$ cat src/rtl/segment_selector.sv
// Weighted (roulette) segment picker: accumulates the effective weights of the active
// table entries, draws an LFSR-scaled target below the total, and scans for the winner.
module segment_selector #(
  parameter int          MAX_SEGMENTS = 8,
  parameter int          IDX_W        = 3,
  parameter logic [15:0] SEED         = 16'hACE1
) (
  input  logic                    in_clock,
  input  logic                    in_reset_n,
  input  logic                    in_wr_en,
  input  logic [IDX_W-1:0]        in_wr_addr,
  input  logic signed [7:0]       in_wr_from,
  input  logic signed [7:0]       in_wr_to,
  input  logic [1:0]              in_wr_type,
  input  logic [7:0]              in_wr_weight,
  input  logic                    in_start,
  input  logic [IDX_W:0]          in_num_segments,
  output logic signed [7:0]       out_from,
  output logic signed [7:0]       out_to,
  output logic [1:0]              out_type,
  output logic [7:0]              out_weight,
  output logic [IDX_W-1:0]        out_index,
  output logic                    out_valid,
  output logic                    out_error,
  output logic                    out_busy
);

  localparam int             TOT_W    = 8 + IDX_W;
  localparam logic [15:0]    SEED_EFF = (SEED == 16'h0) ? 16'hACE1 : SEED;
  localparam logic [IDX_W:0] MAX_N    = (IDX_W + 1)'(MAX_SEGMENTS);

  typedef enum logic [2:0] {S_IDLE, S_ACCUM, S_DRAW, S_SCAN, S_DONE} state_e;

  logic signed [7:0] from_mem   [MAX_SEGMENTS];
  logic signed [7:0] to_mem     [MAX_SEGMENTS];
  logic [1:0]        type_mem   [MAX_SEGMENTS];
  logic [7:0]        weight_mem [MAX_SEGMENTS];

  state_e             state_q;
  logic [IDX_W:0]     n_q;
  logic [IDX_W-1:0]   idx_q;
  logic [TOT_W-1:0]   total_q, cum_q, target_q;
  logic [15:0]        lfsr_q, lfsr_d;
  logic [TOT_W-1:0]   ew, cum_d, target_d;
  logic [TOT_W+15:0]  product;
  logic               last_idx;

  always_comb begin
    lfsr_d   = {lfsr_q[0] ^ lfsr_q[2] ^ lfsr_q[3] ^ lfsr_q[5], lfsr_q[15:1]};
    product  = {{TOT_W{1'b0}}, lfsr_d} * {16'h0, total_q};
    target_d = TOT_W'(product >> 16);
    ew       = '0;
    if ((type_mem[idx_q] != 2'd0) && ({1'b0, idx_q} < n_q))
      ew = {{IDX_W{1'b0}}, weight_mem[idx_q]};
    cum_d    = cum_q + ew;
    last_idx = ({1'b0, idx_q} == (n_q - 1'b1));
  end

  // NOTE: the table is plain storage with no reset, so it stays a RAM-friendly array.
  always_ff @(posedge in_clock) begin
    if (in_wr_en && !out_busy) begin
      from_mem[in_wr_addr]   <= in_wr_from;
      to_mem[in_wr_addr]     <= in_wr_to;
      type_mem[in_wr_addr]   <= in_wr_type;
      weight_mem[in_wr_addr] <= in_wr_weight;
    end
  end

  // NOTE: every register here uses non-blocking assignment so all updates see pre-edge values.
  always_ff @(posedge in_clock or negedge in_reset_n) begin
    if (!in_reset_n) begin
      state_q    <= S_IDLE;
      lfsr_q     <= SEED_EFF;
      n_q        <= '0;
      idx_q      <= '0;
      total_q    <= '0;
      cum_q      <= '0;
      target_q   <= '0;
      out_from   <= '0;
      out_to     <= '0;
      out_type   <= '0;
      out_weight <= '0;
      out_index  <= '0;
      out_valid  <= 1'b0;
      out_error  <= 1'b0;
      out_busy   <= 1'b0;
    end else begin
      case (state_q)
        S_IDLE: begin
          if (in_start) begin
            n_q      <= ((in_num_segments == '0) || (in_num_segments > MAX_N)) ? MAX_N
                                                                              : in_num_segments;
            total_q  <= '0;
            idx_q    <= '0;
            out_busy <= 1'b1;
            state_q  <= S_ACCUM;
          end
        end
        S_ACCUM: begin
          total_q <= total_q + ew;
          if (last_idx) begin
            idx_q   <= '0;
            state_q <= S_DRAW;
          end else begin
            idx_q <= idx_q + 1'b1;
          end
        end
        S_DRAW: begin
          if (total_q == '0) begin
            out_error <= 1'b1;
            state_q   <= S_DONE;
          end else begin
            lfsr_q   <= lfsr_d;
            target_q <= target_d;
            cum_q    <= '0;
            state_q  <= S_SCAN;
          end
        end
        S_SCAN: begin
          cum_q <= cum_d;
          if (target_q < cum_d) begin
            out_from   <= from_mem[idx_q];
            out_to     <= to_mem[idx_q];
            out_type   <= type_mem[idx_q];
            out_weight <= weight_mem[idx_q];
            out_index  <= idx_q;
            out_valid  <= 1'b1;
            state_q    <= S_DONE;
          end else if (last_idx) begin
            // Unreachable while target < total; kept so the scan can never run away.
            out_error <= 1'b1;
            state_q   <= S_DONE;
          end else begin
            idx_q <= idx_q + 1'b1;
          end
        end
        S_DONE: begin
          out_valid <= 1'b0;
          out_error <= 1'b0;
          out_busy  <= 1'b0;
          state_q   <= S_IDLE;
        end
        default: state_q <= S_IDLE;
      endcase
    end
  end

endmodule

$ cat config.mk
export PLATFORM = ihp-sg13g2
export DESIGN_NAME = segment_selector
export DESIGN_NICKNAME = d
export VERILOG_FILES = /design/src/rtl/segment_selector.sv
export SDC_FILE = /design/constraint.sdc
export NUM_CORES = 1
export LEC_CHECK = 0
export BUFFER_PORTS_ARGS = -buffer_cell sg13g2_buf_1
export CELL_PAD_IN_SITES_DETAIL_PLACEMENT = 1
export CELL_PAD_IN_SITES_GLOBAL_PLACEMENT = 1
export CORE_MARGIN = 25
export CORE_UTILIZATION = 35
export CTS_CLUSTER_SIZE = 4
export DETAILED_ROUTE_END_ITERATION = 8
export PLACE_DENSITY = 0.69
export SETUP_SLACK_MARGIN = 0.02
export SLEW_MARGIN = 15
export SYNTH_ARGS = -nofsm -noshare
export SYNTH_HDL_FRONTEND = slang
export SYNTH_SLANG_ARGS = --single-unit
$ cat constraint.sdc
create_clock -name in_clock -period 4.2 [get_ports in_clock]
set_clock_uncertainty 0.05 [all_clocks]
set_input_delay 0.21 -clock in_clock [delete_from_list [all_inputs] [get_ports in_clock]]
set_output_delay 0.21 -clock in_clock [all_outputs]
set_load 0.03 [all_outputs]
### Word level (Yosys, flattened, before mapping)

Memories as Yosys holds them, arrays and structs flattened. A register that Yosys moved wholly into a read port is not among the register bits.
Cells that the tools add are included.

* register bits after elaboration: 75
* input bits: 37
* output and inout bits: 32
* word-level logic and storage cells: 96
* memories: 4
* memory bits (writable): 208

* reductions and logical operators: 26
* bitwise logic cells: 4
* order comparisons: 3
* muxes and demuxes: 27
* add/subtract/negate cells: 4
* eq/ne operators: 14
* $mul: 1

Memory list
* from_mem: depth 8, bits a word 8, read ports 1, clocked after memory_dff 1, wr ports 1, RTL line 34 `logic signed [7:0] from_mem [MAX_SEGMENTS];`
* to_mem: depth 8, bits a word 8, read ports 1, clocked after memory_dff 1, wr ports 1, RTL line 35 `logic signed [7:0] to_mem [MAX_SEGMENTS];`
* weight_mem: depth 8, bits a word 8, read ports 1, clocked after memory_dff 0, wr ports 1, RTL line 37 `logic [7:0] weight_mem [MAX_SEGMENTS];`
* type_mem: depth 8, bits a word 2, read ports 1, clocked after memory_dff 0, wr ports 1, RTL line 36 `logic [1:0] type_mem [MAX_SEGMENTS];`

Operators by type and width (count)
* 11-bit one-hot mux with 2 select lines: 2
* 16-bit by 11-bit multiplier with 27-bit output: 1
* 3-bit 2-to-1 mux: 9
* 11-bit by 8-bit adder with 11-bit output: 2
* 11-bit 2-to-1 mux: 2
* 2-bit inequality test, second input constant: 8
* 2-bit AND reduction: 7
* 3-bit one-hot mux with 4 select lines: 1
* 11-bit zero test: 1
* 11-bit less-than comparator: 1
* 2-bit nonzero test: 5
* 3-bit one-hot mux with 3 select lines: 1
* 8-bit 2-to-1 mux: 1
* 4-bit AND reduction: 2
* 1-bit 2-to-1 mux: 7
* 3-bit by 2-bit equality test with 1-bit output, second input constant: 2
* 3-bit nonzero test: 2
* 3-bit by 4-bit equality test with 1-bit output: 1
* 4-bit > comparator, second input constant: 1
* 4-bit zero test: 1
* 3-bit by 4-bit less-than comparator with 1-bit output: 1
* 4-bit 2-to-1 mux: 1
* 1-bit one-hot mux with 2 select lines: 2
* 4-bit by 1-bit subtractor with 4-bit output, second input constant: 1
* 12 further kinds: 17

### Depth between registers and ports, before layout

Gate-level depths: netlist of run 1.
An unclocked memory read counts as a cell.

* word-level depth: 8
* depth in mapped cells: 26

### Worst setup path before layout of run 1

Ideal clock, no wire load.

* path type: register to register
* from: register lfsr_q[9]
* to: register target_q[10]
* library setup time: 0.118 ns
* data arrival time: 2.929 ns
* slack: 1.103 ns
* cell stages (with the launch flop): 25
* period minus slack after synthesis: 3.097 ns
* required time: 4.032 ns
* cells stage by stage: dfrbpq_1 -> buf_4 -> and2_1 -> buf_1 -> xnor2_1 -> xnor2_1 -> xor2_1 -> xnor2_1 -> buf_2 -> nand2_1 -> a21o_1 -> a221oi_1 -> xnor2_1 -> a221oi_1 -> or3_1 -> buf_2 -> xnor2_1 -> nor4_2 -> a221oi_1 -> buf_4 -> o21ai_1 -> a21oi_2 -> or3_1 -> nand3_1 -> mux2_1

* longest elaborated chain between the ends: 1

RTL lines
* from (decl): RTL line 43 `logic [15:0] lfsr_q, lfsr_d;`
* from (signal assigned): RTL line 113 `lfsr_q <= lfsr_d;`
* 16-bit by 11-bit multiplier with 27-bit output: RTL line 50 `product = {{TOT_W{1'b0}}, lfsr_d} * {16'h0, total_q};`
* to (signal assigned): RTL line 114 `target_q <= target_d;`
* to (decl): RTL line 42 `logic [TOT_W-1:0] total_q, cum_q, target_q;`

Every way passes these cells.
A chain may end at the register's enable or synchronous reset.

### Worst setup path in the final report of run 1

* from: register idx_q[1]
* to: register out_to[6] (read register of to_mem)

* longest elaborated chain between the ends: 7

RTL lines
* from (decl): RTL line 41 `logic [IDX_W-1:0] idx_q;`
* from (signal assigned): RTL line 105 `idx_q <= idx_q + 1'b1;`
* from (signal assigned): RTL line 134 `idx_q <= idx_q + 1'b1;`
* memory read 8 x 2 bit
* 2-bit nonzero test: RTL line 53 `if ((type_mem[idx_q] != 2'd0) && ({1'b0, idx_q} < n_q))`
* 1-bit logical AND: RTL line 53
* 8-bit 2-to-1 mux: RTL line 53
* 11-bit by 8-bit adder with 11-bit output: RTL line 55 `cum_d = cum_q + ew;`
* 11-bit less-than comparator: RTL line 121 `if (target_q < cum_d) begin`
* 2-bit AND reduction (no source line)
* to (decl): RTL line 19 `output logic signed [7:0] out_to,`

Parallel ways exist; a longest one is shown, timed or not.

==> reports/qor.csv, run 1 <==
metric,value,unit
n_taps,0,
post-synthesis sequential area ratio,36.7,%
cell area after synthesis,39900,um^2
max-fanout violation count,1,
RSZ-0062 raised after global routing,no,
Worst Hold Path Cells,3,
Yosys reg bits,299,
Hold Crit Start,in_num_segments[0],
drt wl/cell,30.1,um
GRT Metal4 Usage,0.210,%
"commonest non-fill, non-tap cell in the layout",dfrbpq_1,
Hold Path Sink,n_q[0]$_DFFE_PN0P_,
Core Region,112000,um^2
fin nets,2843,
FF-to-FF End,out_to[6]$_DFFE_PN0P_,
Final Max Slew Viols,0,
Syn Area/Cell,15.9,um^2
Slowest cell on crit path,dfrbpq_2,
GR Util All Layers,7.27,%
# IOs,69,
worst-skew pair later-pin latency,320,ps
Area contributors post-synth,"dfrbpq_1 (37%), mux2_1 (12%), xnor2_1 (7.5%), mux4_1 (4.8%), nand2_1 (4.4%)",
main combinational cell family by area after synthesis,simple AND/OR/NAND/NOR gates,
GPL Wtd Cong,0.495,
CP Data Arrival Time,4030,ps
placed cell areas,40800,um^2
Cells after Synth,2512,
row count,88,
Metal2 Use GR,18.0,%
Tightest Pin Transition,653,ps
busiest grt layer,Metal2,
worst r2r src,idx_q[1]$_DFFE_PN0P_,
multiplexer share of the synthesized area,16.3,%
simple-gate share of the synthesized area,18.4,%
Routed WL,84700,um
CP max stage delay,290,ps
post-synth top area share,36.7,%
drt drc,0,
post-route cell area,45300,um^2
"Top FF cell, synth",dfrbpq_1,
R2R depth,24,
Initial Util,35.6,%
register clock-pin slew on the reported worst setup and hold paths,20,ps
die area,150000,um^2
share of cells above drive strength 1,4.91,%
first-pass GRT wire length,132000,um
CP Cell Sequence,"buf_1, buf_2, mux2_1, nor4_1, nor4_1, buf_1, and3_1, a221oi_1, o21ai_1, o21ai_1, nand3_1, a221oi_1, buf_2, o21ai_1, nor4_2, a221oi_1, nor4_1, a21oi_1, a21oi_2, and2_2, buf_8, buf_1, nor2_1, a21oi_1",
Vias,17900,
GRT Residual Overflow,0,
most frequent cells in the layout,"dfrbpq_1 (298), mux2_1 (254), nand2_1 (243)",
Initial DRC Count,796,
CTS root buf,buf_16,
number of max-cap violations,0,
Tcrit/Tclk final,92.7,%
"Req. time, crit path",4330,ps
# diodes,0,
final hold vios,0,
critical path's top delay family,simple AND/OR/NAND/NOR gates,
vias in the first global route,19200,
Die Wd,388,um
post-DR vias/cell,6.36,
Compound-Gate Fraction of Synth Area,11.4,%
buffers and inverters on the worst path,6,
TritonCTS buffer count,92,
# fillers,7701,
area grow syn2layout,13.5,%
Max Freq,257,MHz
hold crit path type,in2reg,
Rel. slew slack,74.0,%
hpwl dp,66300,um
setup TNS,0,ps
Setup WS pre-CTS,12.3,ps
fin worst setup slack,305,ps
failing checks,max-fanout violations,
critical path endpoint category,register,
CTS tree,done,
status,finished with violations,
"critical path fanouts, max",8,
flop2flop setup slack,310,ps
hold_buf cts,0,
Port Buffer Count,68,
GR Util Metal3,11.5,%
die height,388,um
Period minus WS final,3890,ps
post-route ant nets,0,
Yosys top cell by area,dfrbpq_1,
xor/xnor share of the synthesized area,10.3,%
Yosys warnings,1,
initial antenna violation count,0,
CTS Sinks,299,
drt pass-1 iters,4,
largest net degree at the start of global routing,17,
kind of critical path,reg2reg,
H-tree depth,4,
final setup violation count,0,
Final Util,40.4,%
Synth cell types,39,
Longest Clk Path Bufs,3,
startpoint types,register,
[area by class of cell]
type / count / area (um^2) / share of cell area (%)
Inverter: 55 / 305 / 0.673
Tie cell: 208 / 1510 / 3.33
Clock buffer: 97 / 4400 / 9.72
Timing Repair Buffer: 253 / 1880 / 4.16
Multi-Input combinational cell: 1897 / 22500 / 49.7
Clock inverter: 1 / 5.44 / 0.0120
Sequential cell: 299 / 14600 / 32.4
[registers in the layout (all words and copies together), names as in the netlist, 2 cells and up]
signal	count
type_mem	16
out_to	8
from_mem	64
to_mem	64
out_from	8
cum_q	11
lfsr_q	16
idx_q	3
out_type	2
out_weight	8
total_q	11
target_q	11
out_index	3
n_q	4
state_q	3
weight_mem	64
[kinds of logic after synthesis]
| kind of cell | after synthesis |
|---|---|
| AOI/OAI and AO/OA | 453 |
| xor gates and xnor gates | 282 |
| buffers and inverters | 315 |
| DFF | 299 |
| muxes | 304 |
| other | 1 |
| and+or+nand+nor | 858 |
[cell usage after synthesis, types with 17 or more instances]
cell type / count
buf_4: 20
xnor2_1: 206
buf_2: 42
nand4_1: 21
nand2_1: 243
dfrbpq_1: 299
nor2b_1: 51
o21ai_1: 177
and2_1: 61
buf_1: 179
nor3_1: 38
a21oi_1: 149
inv_1: 52
or2_1: 30
nor2_1: 184
and3_1: 17
a21o_1: 45
xor2_1: 76
buf_8: 19
nor4_1: 22
mux2_1: 254
nand3_1: 50
nand2b_1: 96
mux4_1: 50
a221oi_1: 31
a22oi_1: 45
[worst register-to-register path: stages, from the launching register on]
cell and delay, ps:
dfrbpq_2 290, buf_1 170, buf_2 180, mux2_1 200, nor4_1 260, nor4_1 90, buf_1 150, and3_1 130
a221oi_1 140, o21ai_1 110, o21ai_1 150, nand3_1 120, a221oi_1 150, buf_2 120, o21ai_1 90, nor4_2 220
a221oi_1 130, nor4_1 180, a21oi_1 130, a21oi_2 100, and2_2 200, buf_8 120, buf_1 150, nor2_1 60
a21oi_1 70
[through the flow]
step           hold slack, ps  cells
2_1_floorplan             212   2719
3_3_place_gp              231   2703
3_5_place_dp              240   2703
4_1_cts                  4.76   2801
5_1_grt                  9.41   2810
6_report                 53.2   2810
[timing repair]
item | CTS | global route
endpoints found under the setup margin | 6 | 38
pin swaps | 0 | 8
endpoints found under the hold margin | 0 | 0
gates resized for setup | 1 | 4
setup buffers | 0 | 9
[per-layer routing]
metal	share of wire (%)	vias to the layer above	wire (um)
Metal1	-	9247	-
Metal2	55	8402	46500
Metal3	44	220	36900
Metal4	1.6	0	1380
Metal5	0	-	0
[worst max-delay path by stage]
stage	startpoint	end	slack (ps)	depth (start not counted)
4_1_cts	idx_q[1]$_DFFE_PN0P_	out_from[1]$_DFFE_PN0P_	130	22
6_report	idx_q[1]$_DFFE_PN0P_	out_to[6]$_DFFE_PN0P_	310	24
3_3_place_gp	idx_q[1]$_DFFE_PN0P_	out_from[0]$_DFFE_PN0P_	250	22
2_1_floorplan	lfsr_q[9]$_DFFE_PN0P_	target_q[10]$_DFFE_PN0P_	1100	24
5_1_grt	total_q[6]$_DFFE_PN0P_	target_q[5]$_DFFE_PN0P_	20	22
3_5_place_dp	idx_q[1]$_DFFE_PN0P_	out_from[1]$_DFFE_PN0P_	10	22
Power of run 1 is left out: the tool's default activity adds up to more than one toggle a clock period on the data nets, which glitch-free logic cannot reach.
==> run 2, diff against run 1 <==
==> constraint.sdc (replaced) <==
create_clock -name in_clock -period 4.3 [get_ports in_clock]
set_clock_uncertainty 0.05 [all_clocks]
set_input_delay 0.215 -clock in_clock [delete_from_list [all_inputs] [get_ports in_clock]]
set_output_delay 0.215 -clock in_clock [all_outputs]
set_load 0.03 [all_outputs]
==> reports/qor.csv, run 2 (same netlist as run 1, synthesis figures left out) <==
metric,value,unit
CP Data Arrival Time,4040,ps
buffers and inverters on the worst path,5,
CTS Sinks,299,
status,finished with violations,
H-tree depth,4,
most frequent cells in the layout,"dfrbpq_1 (299), mux2_1 (254), nand2_1 (243)",
GR Util All Layers,7.35,%
minimum hold slack,70.5,ps
Period minus WS final,3890,ps
critical path endpoint category,register,
Longest Clk Path Bufs,3,
Initial DRC Count,719,
initial antenna violation count,0,
Tcrit/Tclk final,90.5,%
share of cells above drive strength 1,5.00,%
area grow syn2layout,13.4,%
worst r2r src,total_q[2]$_DFFE_PN0P_,
Rel. slew slack,71.1,%
Regs by FF count,"from_mem: 64 flops, to_mem: 64 flops, weight_mem: 64 flops",
Max Freq,257,MHz
kind of critical path,reg2reg,
GRT Residual Overflow,0,
die height,388,um
Die Wd,388,um
placed cell areas,40700,um^2
CTS tree,done,
drt wl/cell,30.6,um
Levels on crit path,24,
post-route ant nets,0,
first-pass GRT wire length,133000,um
hpwl dp,66300,um
RSZ-0062 raised after global routing,no,
Worst Hold Path Cells,3,
largest net degree at the start of global routing,17,
TritonCTS buffer count,92,
n_taps,0,
Hold Crit Start,in_num_segments[1],
R2R depth,24,
setup TNS,0,ps
Final Util,40.4,%
CTS root buf,buf_16,
drt drc,0,
row count,88,
Initial Util,35.6,%
post-DR vias/cell,6.34,
final setup violation count,0,
Critical path origin,total_q[2]$_DFFE_PN0P_,
die area,150000,um^2
"Req. time, crit path",4450,ps
drt pass-1 iters,4,
# diodes,0,
Vias,17800,
post-route cell area,45300,um^2
CP Cell Sequence,"buf_1, buf_1, nand2_1, and2_1, o21ai_1, xnor2_1, xnor2_1, xnor2_1, xnor2_1, xnor2_1, xnor2_1, a221oi_1, or3_1, xnor2_1, nor4_2, a221oi_1, buf_2, o21ai_1, buf_2, buf_1, nor2_2, a21oi_2, xnor2_1, o21ai_1",
Tightest Pin Transition,724,ps
vias in the first global route,18900,
CP max stage delay,260,ps
Routed WL,85800,um
Slowest cell on crit path,xnor2_1,
number of max-cap violations,0,
"commonest non-fill, non-tap cell in the layout",dfrbpq_1,
Port Buffer Count,68,
startpoint types,register,
critical path's top delay family,XOR/XNOR gates,
worst-skew pair later-pin latency,320,ps
# IOs,69,
GPL Wtd Cong,0.496,
final hold vios,0,
"critical path fanouts, max",8,
max-fanout violation count,1,
Core Region,112000,um^2
fin nets,2834,
most frequent CP cell,xnor2_1,
Final Max Slew Viols,0,
failing checks,max-fanout violations,
hold crit path type,in2reg,
register clock-pin slew on the reported worst setup and hold paths,20,ps
-- run 2: routing by layer --
metal / vias up / GRT usage (%) / routed length [um]
Metal5: - / 0 / 0
Metal4: 0 / 0.0365 / 1560
Metal3: 232 / 11.4 / 36300
Metal2: 8272 / 18.7 / 47900
Metal1: 9247 / - / -
-- run 2: path summary, 6_finish.rpt --
kind	endpoint	slack, ps
setup reg to reg	target_q[7]$_DFFE_PN0P_	410
hold / removal	n_q[1]$_DFFE_PN0P_	70
setup / recovery	target_q[7]$_DFFE_PN0P_	410
min in group asynchronous	cum_q[10]$_DFFE_PN0P_	250
max in group asynchronous	total_q[1]$_DFFE_PN0P_	3070
hold reg to reg	target_q[7]$_DFFE_PN0P_	240
-- run 2: area by class of cell --
| class | instances | area (um^2) |
|---|---|---|
| inverters | 55 | 305 |
| flip-flops and latches | 299 | 14600 |
| multi-input cells | 1897 | 22500 |
| clock buffers | 97 | 4400 |
| tie cells | 208 | 1510 |
| repair buffers | 244 | 1850 |
| fillers | 7699 | 66800 |
| clock inverters | 1 | 5.44 |
-- run 2: worst min-delay path: cells and delay by family --
| family | cells | cell delay, ps |
|---|---|---|
| and+or+nand+nor | 1 | 50 |
| buffers and inverters | 1 | 70 |
| AOI/OAI and AO/OA | 1 | 60 |
-- run 2: through the flow --
step           worst slack, ps  instances
2_1_floorplan             1200       2719
3_3_place_gp               197       2695
3_5_place_dp              16.3       2695
4_1_cts                   27.4       2794
5_1_grt                   62.0       2801
6_report                   408       2801
-- run 2: repair_timing --
action,4_1_cts,5_1_grt
resized for setup,0,6
endpoints found under the setup margin,0,39
setup buffers,0,7
hold buffers,1,0
endpoints found under the hold margin,1,0
Power of run 2 is left out for the same reason.
==> run 3, diff against run 2 <==
--- a/config.mk
+++ b/config.mk
@@ -12,7 +12,7 @@
 export CORE_UTILIZATION = 35
 export CTS_CLUSTER_SIZE = 4
 export DETAILED_ROUTE_END_ITERATION = 8
-export PLACE_DENSITY = 0.69
+export PLACE_DENSITY_LB_ADDON = 0.1
 export SETUP_SLACK_MARGIN = 0.02
 export SLEW_MARGIN = 15
 export SYNTH_ARGS = -nofsm -noshare
==> reports/qor.csv, run 3 (same netlist as run 1, synthesis figures left out) <==
metric,value,unit
max-fanout violation count,1,
largest net degree at the start of global routing,17,
status,finished with violations,
die height,388,um
minimum hold slack,75.1,ps
share of cells above drive strength 1,5.22,%
Regs by FF count,"from_mem: 64 flops, to_mem: 64 flops, weight_mem: 64 flops",
kind of critical path,reg2reg,
CTS tree,done,
Vias,17600,
row count,88,
GR Util All Layers,7.66,%
final hold vios,0,
drt wl/cell,31.4,um
FF-to-FF End,target_q[5]$_DFFE_PN0P_,
CTS root buf,buf_16,
post-route ant nets,0,
TritonCTS buffer count,92,
CTS Sinks,299,
Tcrit/Tclk final,91.0,%
placed cell areas,40800,um^2
initial antenna violation count,0,
area grow syn2layout,13.7,%
Final Max Slew Viols,0,
RSZ-0062 raised after global routing,no,
final setup violation count,0,
drt pass-1 iters,4,
fin nets,2851,
Routed WL,88600,um
GRT Residual Overflow,0,
die area,150000,um^2
# diodes,0,
critical path endpoint category,register,
Final Util,40.5,%
Initial Util,35.6,%
post-DR vias/cell,6.24,
startpoint types,register,
R2R depth,25,
# IOs,69,
hpwl dp,69800,um
Port Buffer Count,68,
Core Region,112000,um^2
Max Freq,255,MHz
"Req. time, crit path",4450,ps
most frequent cells in the layout,"dfrbpq_1 (299), mux2_1 (254), nand2_1 (242)",
Rel. slew slack,63.0,%
first-pass GRT wire length,135000,um
"critical path fanouts, max",8,
flop2flop setup slack,390,ps
Tightest Pin Transition,927,ps
number of max-cap violations,0,
hold crit path type,in2reg,
Setup crit end,target_q[5]$_DFFE_PN0P_,
Period minus WS final,3910,ps
worst-skew pair later-pin latency,330,ps
Critical path origin,total_q[5]$_DFFE_PN0P_,
GPL Wtd Cong,0.486,
H-tree depth,4,
failing checks,max-fanout violations,
"commonest non-fill, non-tap cell in the layout",dfrbpq_1,
vias in the first global route,18900,
CP Data Arrival Time,4070,ps
Longest Clk Path Bufs,3,
Die Wd,388,um
drt drc,0,
n_taps,0,
Initial DRC Count,654,
post-route cell area,45400,um^2
register clock-pin slew on the reported worst setup and hold paths,20,ps
worst r2r src,total_q[5]$_DFFE_PN0P_,
## run 3: stage by stage
stage | TNS [ps] | worst slack [ps] | std cells
2_1_floorplan | 0 | 1200 | 2719
3_5_place_dp | -217 | -77.1 | 2706
4_1_cts | 0 | 46.8 | 2806
5_1_grt | 0 | 25.7 | 2818
3_3_place_gp | -1.62 | -1.62 | 2706
6_report | 0 | 386 | 2818
## run 3: final cells by class
| cell class | count | area (um^2) |
|---|---|---|
| fillers | 7663 | 66700 |
| multi-input cells | 1897 | 22500 |
| flip-flops and latches | 299 | 14600 |
| clock buffers | 97 | 4400 |
| repair buffers | 261 | 1990 |
| tie cells | 208 | 1510 |
| inverters | 55 | 305 |
| clock inverters | 1 | 5.44 |
## run 3: layer usage
layer   routed length, um  global-route usage, %  up-vias
Metal1                  -                      -     9269
Metal2              50200                   19.5     8149
Metal3              37600                   11.9      156
Metal4                793                      0        2
Metal5                  6                      0        -
## run 3: repair_timing
action,CTS,global route
hold buffers,1,0
resized for setup,0,7
setup buffers,1,12
gates cloned,0,0
endpoints found under the setup margin,5,40
pin swaps,1,8
endpoints found under the hold margin,1,0
## run 3: worst min-delay path by stage
stage                                       start                      end  slack [ps]  cells after the start
final                          in_num_segments[1]       n_q[1]$_DFFE_PN0P_          80                      3
after global placement      lfsr_q[0]$_DFFE_PN1P_    lfsr_q[0]$_DFFE_PN1P_         230                      2
after detailed placement  target_q[7]$_DFFE_PN0P_  target_q[7]$_DFFE_PN0P_         240                      2
after CTS                      in_num_segments[1]       n_q[1]$_DFFE_PN0P_          20                      3
after floorplan           target_q[7]$_DFFE_PN0P_  target_q[7]$_DFFE_PN0P_         210                      2
after global routing           in_num_segments[1]       n_q[1]$_DFFE_PN0P_          40                      3
## run 3: critical path: stages (launching register included)
cell and delay [ps]:
dfrbpq_1 240, buf_1 190, buf_2 180, buf_1 200, nand2_2 110, xor2_1 120
xnor2_1 120, nor2_1 90, nand2b_1 100, xor2_1 230, xnor2_1 290, xnor2_1 160
xnor2_1 120, buf_2 120, a221oi_1 70, or3_1 210, xnor2_1 160, nor4_2 170
a221oi_1 100, buf_2 110, buf_2 100, nor4_1 200, nor2_1 80, or3_1 140
a21oi_1 80, a21o_1 80
Power of run 3 is left out for the same reason.
